$ cat config.mk
export PLATFORM = ihp-sg13g2
export DESIGN_NAME = mem_stage
export DESIGN_NICKNAME = d
export VERILOG_FILES = /design/src/rtl/mem_stage.sv
export SDC_FILE = /design/constraint.sdc
export NUM_CORES = 1
export LEC_CHECK = 0
export ABC_AREA = 1
export ABC_CLOCK_PERIOD_IN_PS = 1300
export BUFFER_PORTS_ARGS = -buffer_cell sg13g2_buf_4
export CAP_MARGIN = 15
export CORE_UTILIZATION = 33
export DETAILED_ROUTE_END_ITERATION = 12
export HOLD_SLACK_MARGIN = 0.02
export PLACE_DENSITY = 0.63
export RECOVER_POWER = 100
export SETUP_SLACK_MARGIN = 0.05
export SKIP_CTS_REPAIR_TIMING = 1
export SYNTH_ARGS = -nofsm -noshare
export SYNTH_HDL_FRONTEND = slang
export SYNTH_SLANG_ARGS = --single-unit
$ cat constraint.sdc
create_clock -name clk -period 1.3 [get_ports clk]
set_input_delay 0.13 -clock clk [delete_from_list [all_inputs] [get_ports clk]]
set_output_delay 0.13 -clock clk [all_outputs]
set_load 0.01 [all_outputs]
$ cat src/rtl/mem_stage.sv
// MEM pipeline stage: EX/MEM register, data-memory handshake FSM with
// wait-state timeout, alignment check, and the MEM/WB register.
//
// Ports:
//   clk, rst_n            - single rising-edge clock, async active-low reset
//   result, readData2,    - EX-side op: address/ALU result, store data,
//   rd_EX, *_EX, valid_EX   destination register and control bits
//   memReq/memWe/memAddr/ - data memory request; memAck completes it,
//   memWdata/memRdata/      memRdata returns load data on the ack cycle
//   memAck
//   result_EXMEM, rd_EXMEM, regWrite_EXMEM - EX/MEM contents for forwarding
//   rd_MEMWB, regWrite_MEMWB, valueToWB    - MEM/WB contents for writeback
//   stall                 - freeze upstream while waiting for memAck
//   alignErr, timeout     - one-cycle status pulses
module mem_stage #(
    parameter int unsigned TIMEOUT_CYC = 255
) (
    input  logic        clk,
    input  logic        rst_n,
    input  logic [31:0] result,
    input  logic [31:0] readData2,
    input  logic [4:0]  rd_EX,
    input  logic        regWrite_EX,
    input  logic        memRead_EX,
    input  logic        memWrite_EX,
    input  logic        memToReg_EX,
    input  logic        valid_EX,
    output logic        memReq,
    output logic        memWe,
    output logic [31:0] memAddr,
    output logic [31:0] memWdata,
    input  logic [31:0] memRdata,
    input  logic        memAck,
    output logic [31:0] result_EXMEM,
    output logic [4:0]  rd_EXMEM,
    output logic        regWrite_EXMEM,
    output logic [4:0]  rd_MEMWB,
    output logic        regWrite_MEMWB,
    output logic [31:0] valueToWB,
    output logic        stall,
    output logic        alignErr,
    output logic        timeout
);

    localparam int unsigned CW_RAW = $clog2(TIMEOUT_CYC + 1);
    localparam int unsigned CW     = (CW_RAW > 8) ? CW_RAW : 8;
    localparam logic [CW-1:0] TO_LIM = CW'(TIMEOUT_CYC);

    typedef enum logic [1:0] {
        IDLE,
        ACCESS,
        DONE
    } state_e;

    state_e state_q, state_d;
    logic [CW-1:0] cnt_q, cnt_d, cnt_inc;

    // EX/MEM register
    logic [31:0] result_ex_q, result_ex_d;
    logic [31:0] wdata_ex_q, wdata_ex_d;
    logic [4:0]  rd_ex_q, rd_ex_d;
    logic        regWrite_ex_q, regWrite_ex_d;
    logic        memRead_ex_q, memRead_ex_d;
    logic        memWrite_ex_q, memWrite_ex_d;
    logic        memToReg_ex_q, memToReg_ex_d;
    logic        valid_ex_q, valid_ex_d;

    // MEM/WB register
    logic [4:0]  rd_wb_q, rd_wb_d;
    logic        regWrite_wb_q, regWrite_wb_d;
    logic [31:0] value_wb_q, value_wb_d;

    logic load_ex;
    logic new_mem;
    logic ack_ok;
    logic mem_op_q;
    logic misalign;
    logic op_done;

    always_comb begin
        stall   = (state_q == ACCESS) && !memAck;
        ack_ok  = (state_q == ACCESS) && memAck;
        load_ex = !stall;

        // An aligned, valid memory op entering EX/MEM starts an access.
        new_mem = load_ex && valid_EX
                  && (memRead_EX || memWrite_EX)
                  && (result[1:0] == 2'b00);

        mem_op_q = valid_ex_q && (memRead_ex_q || memWrite_ex_q);
        misalign = mem_op_q && (result_ex_q[1:0] != 2'b00);

        // Aligned memory ops only ever sit in EX/MEM during ACCESS/DONE,
        // so in IDLE the held op is either non-memory or misaligned.
        op_done = ack_ok || ((state_q == IDLE) && !mem_op_q);
    end

    // EX/MEM next-state
    always_comb begin
        result_ex_d   = result_ex_q;
        wdata_ex_d    = wdata_ex_q;
        rd_ex_d       = rd_ex_q;
        regWrite_ex_d = regWrite_ex_q;
        memRead_ex_d  = memRead_ex_q;
        memWrite_ex_d = memWrite_ex_q;
        memToReg_ex_d = memToReg_ex_q;
        valid_ex_d    = valid_ex_q;
        if (load_ex) begin
            result_ex_d   = result;
            wdata_ex_d    = readData2;
            rd_ex_d       = rd_EX;
            // Writes to x0, bubbles and stores never reach the regfile.
            regWrite_ex_d = regWrite_EX && valid_EX
                            && (rd_EX != 5'd0) && !memWrite_EX;
            memRead_ex_d  = memRead_EX && valid_EX;
            memWrite_ex_d = memWrite_EX && valid_EX;
            memToReg_ex_d = memToReg_EX;
            valid_ex_d    = valid_EX;
        end
    end

    // Access FSM and wait counter
    always_comb begin
        state_d = state_q;
        cnt_d   = cnt_q;
        cnt_inc = cnt_q + 1'b1;
        unique case (state_q)
            IDLE, DONE: begin
                if (new_mem) begin
                    state_d = ACCESS;
                    cnt_d   = '0;
                end else begin
                    state_d = IDLE;
                end
            end
            ACCESS: begin
                if (memAck) begin
                    if (new_mem) begin
                        state_d = ACCESS;
                        cnt_d   = '0;
                    end else begin
                        state_d = IDLE;
                    end
                end else if (cnt_inc >= TO_LIM) begin
                    state_d = DONE;
                    cnt_d   = cnt_inc;
                end else begin
                    cnt_d = cnt_inc;
                end
            end
            default: begin
                state_d = IDLE;
                cnt_d   = '0;
            end
        endcase
    end

    // MEM/WB next-state: loads every edge, bubble unless the op completed.
    always_comb begin
        rd_wb_d       = rd_ex_q;
        regWrite_wb_d = op_done && regWrite_ex_q && !memWrite_ex_q;
        if (ack_ok && memRead_ex_q && memToReg_ex_q) begin
            value_wb_d = memRdata;
        end else begin
            value_wb_d = result_ex_q;
        end
    end

    always_ff @(posedge clk or negedge rst_n) begin
        if (!rst_n) begin
            state_q       <= IDLE;
            cnt_q         <= '0;
            result_ex_q   <= '0;
            wdata_ex_q    <= '0;
            rd_ex_q       <= '0;
            regWrite_ex_q <= 1'b0;
            memRead_ex_q  <= 1'b0;
            memWrite_ex_q <= 1'b0;
            memToReg_ex_q <= 1'b0;
            valid_ex_q    <= 1'b0;
            rd_wb_q       <= '0;
            regWrite_wb_q <= 1'b0;
            value_wb_q    <= '0;
        end else begin
            state_q       <= state_d;
            cnt_q         <= cnt_d;
            result_ex_q   <= result_ex_d;
            wdata_ex_q    <= wdata_ex_d;
            rd_ex_q       <= rd_ex_d;
            regWrite_ex_q <= regWrite_ex_d;
            memRead_ex_q  <= memRead_ex_d;
            memWrite_ex_q <= memWrite_ex_d;
            memToReg_ex_q <= memToReg_ex_d;
            valid_ex_q    <= valid_ex_d;
            rd_wb_q       <= rd_wb_d;
            regWrite_wb_q <= regWrite_wb_d;
            value_wb_q    <= value_wb_d;
        end
    end

    assign memReq         = (state_q == ACCESS);
    assign memWe          = memWrite_ex_q;
    assign memAddr        = {result_ex_q[31:2], 2'b00};
    assign memWdata       = wdata_ex_q;
    assign result_EXMEM   = result_ex_q;
    assign rd_EXMEM       = rd_ex_q;
    assign regWrite_EXMEM = regWrite_ex_q;
    assign rd_MEMWB       = rd_wb_q;
    assign regWrite_MEMWB = regWrite_wb_q;
    assign valueToWB      = value_wb_q;
    assign alignErr       = misalign;
    assign timeout        = (state_q == DONE);

endmodule

$ cat ihp-sg13g2_excerpts/config.mk
# Some lines of ihp-sg13g2/config.mk
# The design's config.mk overrides what is set with ?=.
export DONT_USE_CELLS += \
sg13g2_lgcp_1 \
sg13g2_sighold \
sg13g2_slgcp_1 \
sg13g2_dfrbp_2
export CORE_MARGIN ?= 17.5
export PLACE_DENSITY ?= 0.65
export MIN_ROUTING_LAYER    ?= Metal2
export MAX_ROUTING_LAYER    ?= Metal5
$ cat ihp-sg13g2_excerpts/tech.lef
# Some lines of ihp-sg13g2/lef/sg13g2_tech.lef
LAYER Metal1
  TYPE ROUTING ;
  DIRECTION HORIZONTAL ;
  PITCH 0.42 ;
  WIDTH 0.16 ;
END Metal1
LAYER Metal2
  TYPE ROUTING ;
  DIRECTION VERTICAL ;
  PITCH 0.48 ;
  WIDTH 0.20 ;
END Metal2
LAYER Metal3
  TYPE ROUTING ;
  DIRECTION HORIZONTAL ;
  PITCH 0.42 ;
  WIDTH 0.20 ;
END Metal3
LAYER Metal4
  TYPE ROUTING ;
  DIRECTION VERTICAL ;
  PITCH 0.48 ;
  WIDTH 0.20 ;
END Metal4
LAYER Metal5
  TYPE ROUTING ;
  DIRECTION HORIZONTAL ;
  PITCH 0.42 ;
  WIDTH 0.20 ;
END Metal5
# Some lines of ihp-sg13g2/lef/sg13g2_stdcell.lef
SITE CoreSite
  CLASS CORE ;
  SIZE 0.48 BY 3.78 ;
END CoreSite
$ cat ihp-sg13g2_excerpts/setRC.tcl
# Some lines of ihp-sg13g2/setRC.tcl
# kohm/um and pF/um, for estimates until the routed wires are extracted.
set_layer_rc -layer Metal2 -resistance 2.53519E-03 -capacitance 1.69121E-04
set_layer_rc -layer Metal3 -resistance 1.54329E-03 -capacitance 1.82832E-04
set_layer_rc -layer Metal4 -resistance 6.31424E-04 -capacitance 1.66454E-04
set_layer_rc -layer Metal5 -resistance 6.84051E-04 -capacitance 8.57431E-05
set_wire_rc -signal -resistance 2.07259E-03 -capacitance 1.73072E-04
set_wire_rc -clock -resistance 2.48603E-03 -capacitance 1.44812E-04
$ cat ihp-sg13g2_excerpts/cells.lib
/* An excerpt, not the whole library; the values are those that the flow read. Cells: for some kinds
   of gate, the type with the most instances after synthesis of run 1. Some cells of the worst setup
   path after layout of run 1 are included. Delay tables are given for some arcs of that path.
   Further tables are examples, with their first few index points only. Other cells, attributes and
   tables are omitted. */
/* ihp-sg13g2/lib/sg13g2_stdcell_typ_1p20V_25C.lib */
library (sg13g2_stdcell_typ_1p20V_25C) {
  delay_model : table_lookup;
  capacitive_load_unit (1,pf);
  leakage_power_unit : "1pW";
  time_unit : "1ns";
  voltage_unit : "1V";
  input_threshold_pct_fall : 50;
  input_threshold_pct_rise : 50;
  nom_temperature : 25;
  nom_voltage : 1.2;
  output_threshold_pct_fall : 50;
  output_threshold_pct_rise : 50;
  slew_lower_threshold_pct_fall : 20;
  slew_lower_threshold_pct_rise : 20;
  slew_upper_threshold_pct_fall : 80;
  slew_upper_threshold_pct_rise : 80;
  operating_conditions (sg13g2_stdcell_typ_1p20V_25C) {
    process : 1;
    temperature : 25;
    voltage : 1.2;
  }
  lu_table_template (TIMING_DELAY_7x7ds1) {
    variable_1 : input_net_transition;
    variable_2 : total_output_net_capacitance;
  }
  power_lut_template (passive_POWER_7x1ds1) {
    variable_1 : input_transition_time;
  }
  cell (sg13g2_a21oi_1) {
    area : 9.072;
    cell_leakage_power : 114.477;
    pin (Y) {
      direction : "output";
      function : "!((A1*A2)+B1)";
    }
    pin (A1) {
      direction : "input";
      capacitance : 0.00301392;
      rise_capacitance : 0.00298592;
      fall_capacitance : 0.00304192;
    }
    pin (A2) {
      direction : "input";
      capacitance : 0.00304949;
      rise_capacitance : 0.00309582;
      fall_capacitance : 0.00300316;
    }
    pin (B1) {
      direction : "input";
      capacitance : 0.00287829;
      rise_capacitance : 0.0029488;
      fall_capacitance : 0.00280779;
    }
  }
  cell (sg13g2_buf_8) {
    area : 23.5872;
    pin (X) {
      direction : "output";
      function : "A";
      timing () {
        related_pin : "A";
        timing_sense : positive_unate;
        timing_type : combinational;
        cell_rise (TIMING_DELAY_7x7ds1) {
          index_1 ("0.0186, 0.0966, 0.174, 0.3294, 0.6408, 1.263, 2.5074");
          index_2 ("0.001, 0.1872, 0.312, 0.5184, 0.864, 1.44, 2.4");
          values ( \
            "0.0558704, 0.128711, 0.172578, 0.244419, 0.365035, 0.565099, 0.898737", \
            "0.0936785, 0.167695, 0.211413, 0.283443, 0.403843, 0.604508, 0.938082", \
            "0.118276, 0.194256, 0.23788, 0.309986, 0.430223, 0.630608, 0.964049", \
            "0.153844, 0.234287, 0.277558, 0.348997, 0.468887, 0.668695, 1.00243", \
            "0.202884, 0.292883, 0.335451, 0.406911, 0.526009, 0.725633, 1.05896", \
            "0.269509, 0.377137, 0.419155, 0.489546, 0.608051, 0.806617, 1.13888", \
            "0.359444, 0.487487, 0.536873, 0.606497, 0.725066, 0.923544, 1.25452" \
          );
        }
      }
    }
    pin (A) {
      direction : "input";
      capacitance : 0.00856578;
      rise_capacitance : 0.00870885;
      fall_capacitance : 0.00842272;
    }
  }
  cell (sg13g2_dfrbpq_1) {
    area : 48.9888;
    cell_leakage_power : 510.516;
    pin (Q) {
      direction : "output";
      function : "IQ";
    }
    pin (CLK) {
      direction : "input";
      capacitance : 0.00276968;
      rise_capacitance : 0.00296935;
      fall_capacitance : 0.00253673;
      internal_power () {
        rise_power (passive_POWER_7x1ds1) {
          index_1 ("0.0186, 0.0966, 0.174");
          values ( \
            "0.0110468, 0.0106605, 0.0106869" \
          );
        }
      }
    }
    pin (D) {
      direction : "input";
      capacitance : 0.00141962;
      rise_capacitance : 0.00140953;
      fall_capacitance : 0.00142972;
    }
    pin (RESET_B) {
      direction : "input";
      capacitance : 0.00508666;
      rise_capacitance : 0.00509659;
      fall_capacitance : 0.00507838;
    }
    ff (IQ,IQN) {
      clear : "RESET_B'";
      clocked_on : "CLK";
      next_state : "D";
    }
  }
  cell (sg13g2_inv_1) {
    area : 5.4432;
    cell_leakage_power : 63.0032;
    pin (Y) {
      direction : "output";
      function : "!(A)";
    }
    pin (A) {
      direction : "input";
      capacitance : 0.00286745;
      rise_capacitance : 0.0029192;
      fall_capacitance : 0.00281571;
    }
  }
  cell (sg13g2_inv_4) {
    area : 10.8864;
    pin (Y) {
      direction : "output";
      function : "!(A)";
      timing () {
        related_pin : "A";
        timing_sense : negative_unate;
        timing_type : combinational;
        cell_fall (TIMING_DELAY_7x7ds1) {
          index_1 ("0.0186, 0.0966, 0.174, 0.3294, 0.6408, 1.263, 2.5074");
          index_2 ("0.001, 0.0936, 0.156, 0.2592, 0.432, 0.72, 1.2");
          values ( \
            "0.0162646, 0.0721143, 0.106943, 0.164463, 0.260761, 0.421334, 0.688736", \
            "0.0319803, 0.117677, 0.155566, 0.214491, 0.310953, 0.471342, 0.73874", \
            "0.0399339, 0.151627, 0.196367, 0.260684, 0.359729, 0.520436, 0.787565", \
            "0.0498548, 0.202455, 0.260076, 0.338028, 0.4494, 0.616963, 0.884761", \
            "0.0632911, 0.277363, 0.355427, 0.458509, 0.59727, 0.791468, 1.07765", \
            "0.0809626, 0.381209, 0.492814, 0.63427, 0.822692, 1.06998, 1.41155", \
            "0.10351, 0.516585, 0.67809, 0.883321, 1.14304, 1.48649, 1.93155" \
          );
        }
      }
    }
    pin (A) {
      direction : "input";
      capacitance : 0.0112211;
      rise_capacitance : 0.0114223;
      fall_capacitance : 0.0110198;
    }
  }
  cell (sg13g2_nor2_1) {
    area : 7.2576;
    cell_leakage_power : 82.9235;
    pin (Y) {
      direction : "output";
      function : "!(A+B)";
    }
    pin (A) {
      direction : "input";
      capacitance : 0.00304068;
      rise_capacitance : 0.00301218;
      fall_capacitance : 0.00306918;
    }
    pin (B) {
      direction : "input";
      capacitance : 0.00291906;
      rise_capacitance : 0.00299277;
      fall_capacitance : 0.00284534;
    }
  }
  cell (sg13g2_o21ai_1) {
    area : 9.072;
    cell_leakage_power : 126.64;
    pin (Y) {
      direction : "output";
      function : "!((A1+A2)*B1)";
    }
    pin (A1) {
      direction : "input";
      capacitance : 0.00337155;
      rise_capacitance : 0.00346418;
      fall_capacitance : 0.00327892;
    }
    pin (A2) {
      direction : "input";
      capacitance : 0.0033406;
      rise_capacitance : 0.00352754;
      fall_capacitance : 0.00315366;
    }
    pin (B1) {
      direction : "input";
      capacitance : 0.00320963;
      rise_capacitance : 0.00329962;
      fall_capacitance : 0.00311964;
    }
  }
}
=== Cells and area after synthesis of run 1, for the excerpt's cell types ===
{| class="wikitable"
|+ Instances and area
! cell type !! number !! area (um2)
|-
| dfrbpq_1 || 122 || 5976.6
|-
| inv_1 || 47 || 255.8
|-
| nor2_1 || 44 || 319.3
|-
| o21ai_1 || 42 || 381.0
|-
| a21oi_1 || 40 || 362.9
|-
| buf_8 || 10 || 235.9
|-
| inv_4 || 1 || 10.9
|-
| other types (20) || 157 || 1856.0
|-
| all cells || 463 || 9398.5
|}

=== Slew, load and delay along the final worst setup path of run 1 ===
Extracted parasitics: loads include the wires, and delays are computed at the effective capacitance, not at the whole load.

* Path type: register to output
* Clock arrival at the launching flip-flop: 0.3816 ns

{| class="wikitable"
|+ Arcs
! cell type !! timing arc !! edge in and out !! wire delay to the input (ns) !! input slew (ns) !! load capacitance (pF) !! cell delay (ns)
|-
| dfrbpq_2 || CLK to Q || rise to rise || 0.0000 || 0.0252 || 0.0162 || 0.1944
|-
| inv_4 || A to Y || rise to fall || 0.0001 || 0.0458 || 0.0197 || 0.0350
|-
| nor3_2 || A to Y || fall to rise || 0.0002 || 0.0248 || 0.0159 || 0.1384
|-
| buf_8 || A to X || rise to rise || 0.0002 || 0.1316 || 0.0328 || 0.1174
|-
| buf_16 || A to X || rise to rise || 0.0006 || 0.0339 || 0.0219 || 0.0674
|-
| buf_8 || A to X || rise to rise || 0.0006 || 0.0201 || 0.0243 || 0.0656
|-
| buf_8 || A to X || rise to rise || 0.0002 || 0.0251 || 0.0146 || 0.0643
|}

* Data arrival time: 1.0663 ns
* Data required time: 1.1700 ns
* Setup slack: 0.1037 ns

==> flow_summary.toml, run 1 <==
[outcome]
status = "complete, but fails checks"
violations = "max-fanout violations"

[timing]
final.min_clock_period_ns = 1.196
max_freq_mhz = 835.9
setup_violations = 0
fin_skew_ns = 0.02297
grt_setup_unrepaired = "true"
tightest_slew_ns = 0.2370
maxSlewHeadroom = 0.9055
hold_violations = 0
fin_crit_sh = 0.9202
timing.final.ws_setup_ns = 0.1037
finalMaxSlewViolations = 0
drv_fanout = 1

[die]
die_area_sq_um = 41520
die_w_um = 203.8
core_sq_um = 28020
initial_core_util = 0.3354
nWellTaps = 0
io_pins = 254
die_h_um = 203.8
rows = 44

[place]
dp_hpwl_um = 18460
port_buffers = 251
dp_slack_ns = 0.1296
place.gp.congestion = 0.5659

[finish]
final_nets = 991
layout-area-overhead-vs-synth_pct = 69.27
final_core_util = 0.5677
antenna_cells = 0
drive_gt1_frac = 0.2957

[cts]
numCtsBuffers = 49
cts_max_path_buffers = 3
cts.sinks = 122
path_clk_slew_ns = 0.03
htree_num_levels = 5
clock_latency_ns = 0.38
clock-root-buffer = "buf_8"
cts_tree = "built"

[global_routing]
grt_max_degree = 17
antenna_found_initial = 0
grt_pass1_wl_um = 33410
grt_pass1_vias = 4488
grt-ovfl-total = 0
track_usage = 0.07322

[synth]
synth.distinct_cells = 27
yosysSeqAreaShare = 0.6359
yosys_register_bits = 122
synth_ff_type = "dfrbpq_1"
ys.warnings.count = 1
syn_area_per_cell_sq_um = 20.30
syn_inst = 463
synth_area_sq_um = 9399

[setup_path]
path_cells = "inv_4 -> nor3_2 -> buf_8 -> buf_16 -> buf_8 -> buf_8"
crit_arrival_ns = 1.07
cp-end-kind = "output pin"
crit_required_ns = 1.17
path_delay_family = "buffers and inverters"
crit_type = "reg -> out"
critical_path.max_fanout = 4
slowest_stage = "dfrbpq_2"
start_kind = "register"
cp_common_cell = "buf_8"
max_stage_delay_ns = 0.19
path_buf_inv = 5

[route]
drt-pass1-iter-count = 4
drt_iter0_markers = 162
vias = 4603
wl_per_cell_um = 29.11
viasPerCell = 5.195
drc_errors = 0
ant_nets = 0
routed_wl_um = 25790

[power_and_ir_drop]
p_seq_frac = 0.464
p_leak_nw = 932.0
switchingPower_w = 0.002065
p_sw_frac = 0.1753
irDropWorstVdd_mv = 7.826
power.density_nw_per_um2 = 740.4
pwr-share-comb = 0.103
fin_total_pwr_w = 0.01178
p_clk_frac = 0.433
power.internal_w = 0.009713

[job]
maxCapViolCount = 0

[hold_path]
hp-class = "reg -> reg"
area by class of cell:
type | instances | area [sq um]
Multi-Input combinational cell | 240 | 2475
Clock buffer | 49 | 1504
Fill cell | 1400 | 12110
Timing Repair Buffer | 419 | 5636
Inverter | 48 | 266.7
Clock inverter | 6 | 32.66
Tie cell | 2 | 14.52
Sequential cell | 122 | 5980
synthesized netlist by cell type, types with 2 or more instances:
| cell type | n | area, sq um |
|---|---|---|
| dfrbpq_1 | 122 | 5977 |
| inv_1 | 47 | 255.8 |
| nor2_1 | 44 | 319.3 |
| o21ai_1 | 42 | 381.0 |
| a21oi_1 | 40 | 362.9 |
| mux2_1 | 35 | 635.0 |
| buf_1 | 32 | 232.2 |
| nand2_2 | 29 | 315.7 |
| nand2_1 | 22 | 159.7 |
| buf_8 | 10 | 235.9 |
| nand3_1 | 7 | 63.50 |
| buf_2 | 6 | 54.43 |
| a22oi_1 | 3 | 32.55 |
| buf_16 | 3 | 136.1 |
| nand4_1 | 3 | 32.66 |
| nor2_2 | 3 | 32.66 |
| nor2b_1 | 3 | 27.22 |
| nor3_1 | 2 | 18.14 |
| xnor2_1 | 2 | 29.03 |
routing by layer:
metal	vias up	wire, um	track usage
Metal1	2422	-	-
Metal2	2129	14840	0.1789
Metal3	52	10690	0.1197
Metal4	0	263	0.0003212
Metal5	-	0	0
path summary, 6_finish.rpt:
check	from	end	slack, ns	cells past startpoint
max in group asynchronous	rst_n	result_EXMEM[12]	0.64	3
setup / recovery	state_q[0]	stall	0.10	6
setup reg to reg	state_q[0]	valueToWB[3]	0.12	8
hold / removal	rd_EXMEM[3]	rd_MEMWB[3]	0.22	0
hold reg to reg	rd_EXMEM[3]	rd_MEMWB[3]	0.22	0
min in group asynchronous	rst_n	result_EXMEM[20]	0.29	2
layout by cell type (no fill, tap or decap):
cell type and n:
buf_4 162, dfrbpq_1 120, dlygate4sd3_1 107, buf_1 92, inv_1 53, nor2_1 44
dlygate4sd2_1 43, o21ai_1 42, a21oi_1 40, buf_8 38, mux2_1 35, nand2_2 29
nand2_1 22, buf_16 17, buf_2 9, nand3_1 7, nor2_2 3, nand4_1 3
a22oi_1 3, nor2b_1 3, xnor2_1 2, nor3_1 2, tielo 2, dfrbpq_2 2
inv_4 1, nor3_2 1, nand3b_1 1, xor2_1 1, nand2b_1 1, a21o_1 1
kinds of logic (layout without fill, tap and decap cells):
logic type / count (synthesis) / count (layout) / synth area share
DFF: 122 / 122 / 0.6359
and+or+nand+nor: 116 / 116 / 0.1071
other: 1 / 2 / 0.0007722
buffers and inverters: 100 / 522 / 0.1000
muxes: 35 / 35 / 0.06757
xor gates and xnor gates: 3 / 3 / 0.004633
AOI/OAI and AO/OA: 86 / 86 / 0.08397
power groups by stage:
stage | Combinational (W) | Clock, W | Sequential [W]
3_5_place_dp | 0.00107 | 0 | 0.00551
3_3_place_gp | 0.00106 | 0 | 0.00550
6_report | 0.00121 | 0.00510 | 0.00547
4_1_cts | 0.00107 | 0.00515 | 0.00548
5_1_grt | 0.00130 | 0.00537 | 0.00549
2_1_floorplan | 0.000321 | 0 | 0.00552
registers in the layout (all words and copies together), names as in the netlist:
register	count
memToReg_ex_q	1
memRead_ex_q	1
valueToWB	32
result_EXMEM	32
cnt_q	8
regWrite_EXMEM	1
memWdata	32
valid_ex_q	1
memWe	1
state_q	2
rd_EXMEM	5
regWrite_MEMWB	1
rd_MEMWB	5
stage by stage:
step / instance area, sq um / std cells / setup TNS (ns) / hold slack, ns
floorplan: 9406 / 464 / 0 / 0.2227
global placement: 12890 / 718 / 0 / 0.2156
detailed placement: 12890 / 718 / 0 / 0.2151
CTS: 14420 / 773 / -0.1983 / -0.1243
global route: 15910 / 886 / 0 / 0.2339
finish: 15910 / 886 / 0 / 0.2233
(Power assumes the default switching activity.)
==> run 2, diff against run 1 <==
--- a/config.mk
+++ b/config.mk
@@ -6,11 +6,12 @@
 export NUM_CORES = 1
 export LEC_CHECK = 0
 export ABC_AREA = 1
-export ABC_CLOCK_PERIOD_IN_PS = 1300
+export ABC_CLOCK_PERIOD_IN_PS = 1400
 export BUFFER_PORTS_ARGS = -buffer_cell sg13g2_buf_4
 export CAP_MARGIN = 15
 export CORE_UTILIZATION = 33
 export DETAILED_ROUTE_END_ITERATION = 12
+export GPL_TIMING_DRIVEN = 0
 export HOLD_SLACK_MARGIN = 0.02
 export PLACE_DENSITY = 0.63
 export RECOVER_POWER = 100
==> constraint.sdc (replaced) <==
create_clock -name clk -period 1.4 [get_ports clk]
set_input_delay 0.14 -clock clk [delete_from_list [all_inputs] [get_ports clk]]
set_output_delay 0.14 -clock clk [all_outputs]
set_load 0.01 [all_outputs]
==> run 2 against run 1 <==
The run still ends with max-fanout violations unresolved; flip-flop and latch count did not move; setup slack got worse by 0.053 ns; combinational power fell by 3%; routed wire length rose by 9.5%; count of clock-buffer cells in the layout did not move; core utilization rose by 2.3 points; hold slack got worse by 0.093 ns; largest power group unchanged; clock skew fell by 0.0080 ns; critical endpoint unchanged; critical path type unchanged; sequential power fell by 7.3%; register-to-register slack improved by 0.02 ns.
==> flow_summary.toml, run 2 (synthesized netlist as in run 1, its figures left out) <==
[outcome]
status = "complete, but fails checks"
violations = "max-fanout violations"

[route]
vias = 4854
routed_wl_um = 28240
wl_metal3_um = 11790
wl_per_cell_um = 30.26
drc_errors = 0
wl_metal4_um = 467
wl_metal2_um = 15980
drt_iter0_markers = 259
drt-pass1-iter-count = 4
ant_nets = 0
viasPerCell = 5.203
highest_layer = "Metal4"

[cts]
cts.sinks = 122
path_clk_slew_ns = 0.02
clock-root-buffer = "buf_8"
clock_latency_ns = 0.37
htree_num_levels = 5
cts_max_path_buffers = 3
numCtsBuffers = 49
cts_tree = "built"

[power_and_ir_drop]
irDropWorstVdd_mv = 10.53
switchingPower_w = 0.001953
p_sw_frac = 0.1776
power.internal_w = 0.009040
pwr-share-comb = 0.107
p_leak_nw = 894.2
power.density_nw_per_um2 = 664.6
p_clk_frac = 0.433
p_seq_frac = 0.461

[setup_path]
cp-end-kind = "output pin"
regToRegEndpoint = "valueToWB[6]"
worstSetupStartpoint = "state_q[0]"
r2r-start = "state_q[0]"
r2r_cells = 10
start_kind = "register"
crit_type = "reg -> out"
regToRegSetupSlack_ns = 0.14
crit_required_ns = 1.26
critical_path.max_fanout = 5
crit_arrival_ns = 1.21
setup.worst_path.end = "stall"

[die]
initial_core_util = 0.3354
core_sq_um = 28020
die_w_um = 203.8
die_area_sq_um = 41520
die_h_um = 203.8
nWellTaps = 0
rows = 44
io_pins = 254

[place]
place.gp.congestion = 0.5660
dp_hpwl_um = 20230
port_buffers = 251
post-place-cells = 756

[timing]
fin_crit_sh = 0.9636
fin_setup_tns_ns = 0
maxSlewHeadroom = 0.8974
max_freq_mhz = 741.3
holdWs_ns = 0.1303
setup_violations = 0
fin_skew_ns = 0.01494
drv_fanout = 1
hold_violations = 0
final.min_clock_period_ns = 1.349
finalMaxSlewViolations = 0
grt_setup_unrepaired = "true"
tightest_slew_ns = 0.2573

[global_routing]
track_usage = 0.08081
grt_pass1_wl_um = 36590
grt-ovfl-total = 0
grt_pass1_vias = 4665
antenna_found_initial = 0
grt_max_degree = 17

[hold_path]
hp-class = "in -> reg"

[finish]
final_common_cell = "buf_1"
final_nets = 1038
layout-area-overhead-vs-synth_pct = 76.00
drive_gt1_frac = 0.2465
finalNonFillerCells = 933
antenna_cells = 0
final_core_util = 0.5903
fill_cells = 1391
layout_common_cells = "buf_1 (135), dfrbpq_1 (121), buf_4 (113), dlygate4sd3_1 (107), dlygate4sd2_1 (78)"

[job]
maxCapViolCount = 0
[run 2: changes by cell type in the layout (fill, tap and decap cells not counted)]
cell / before / now
buf_1: 92 / 135
buf_16: 17 / 25
buf_2: 9 / 14
buf_4: 162 / 113
buf_8: 38 / 43
dfrbpq_1: 120 / 121
dfrbpq_2: 2 / 1
dlygate4sd2_1: 43 / 78
[run 2: area by class of cell]
type | count | area [sq um] | area share
plain buffers | 52 | 725.8 | 0.04387
clock buffers | 49 | 1504 | 0.09093
clock inverters | 6 | 32.66 | 0.001974
inverters | 48 | 266.7 | 0.01612
multi-input cells | 240 | 2475 | 0.1496
flip-flops and latches | 122 | 5978 | 0.3614
tie cells | 2 | 14.52 | 0.0008775
repair buffers | 414 | 5545 | 0.3352
[run 2: power by group through the flow]
stage,Sequential (W),Combinational (W),Clock (W)
floorplan,0.00513,0.000298,0
global placement,0.00510,0.00101,0
detailed placement,0.00511,0.00105,0
CTS,0.00508,0.00105,0.00481
global route,0.00509,0.00126,0.00502
finish,0.00507,0.00117,0.00476
[run 2: layer usage]
layer,GRT usage,up-vias
Metal1,-,2514
Metal4,0.0002142,0
Metal2,0.1967,2299
Metal3,0.1329,41
Metal5,0,-
[run 2: how the worst min path moves through the flow]
stage | slack (ns) | cells past startpoint | startpoint | to
floorplan | 0.23 | 0 | rd_EXMEM[1] | rd_MEMWB[1]
global placement | 0.21 | 0 | rd_EXMEM[1] | rd_MEMWB[1]
detailed placement | 0.21 | 0 | rd_EXMEM[1] | rd_MEMWB[1]
CTS | -0.11 | 3 | memRdata[13] | valueToWB[13]
global route | 0.12 | 6 | memAck | valueToWB[0]
finish | 0.13 | 6 | memAck | valueToWB[0]
[run 2: critical path, cell delays in order, from the launching register on]
cell and delay, ns:
dfrbpq_2 0.20, inv_4 0.04, nor3_2 0.13, buf_8 0.11, buf_16 0.07, buf_16 0.06, buf_16 0.06, buf_16 0.06
buf_16 0.06, buf_16 0.06
[run 2: stage by stage]
stage | setup slack (ns) | total power, W | cell area, sq um
after floorplan | 0.5107 | 0.005427 | 9406
after global routing | -0.01604 | 0.01137 | 16540
final | 0.05095 | 0.01099 | 16540
after detailed placement | -0.4106 | 0.006157 | 13350
after global placement | 0.1724 | 0.006112 | 13050
after CTS | -0.7962 | 0.01094 | 14880
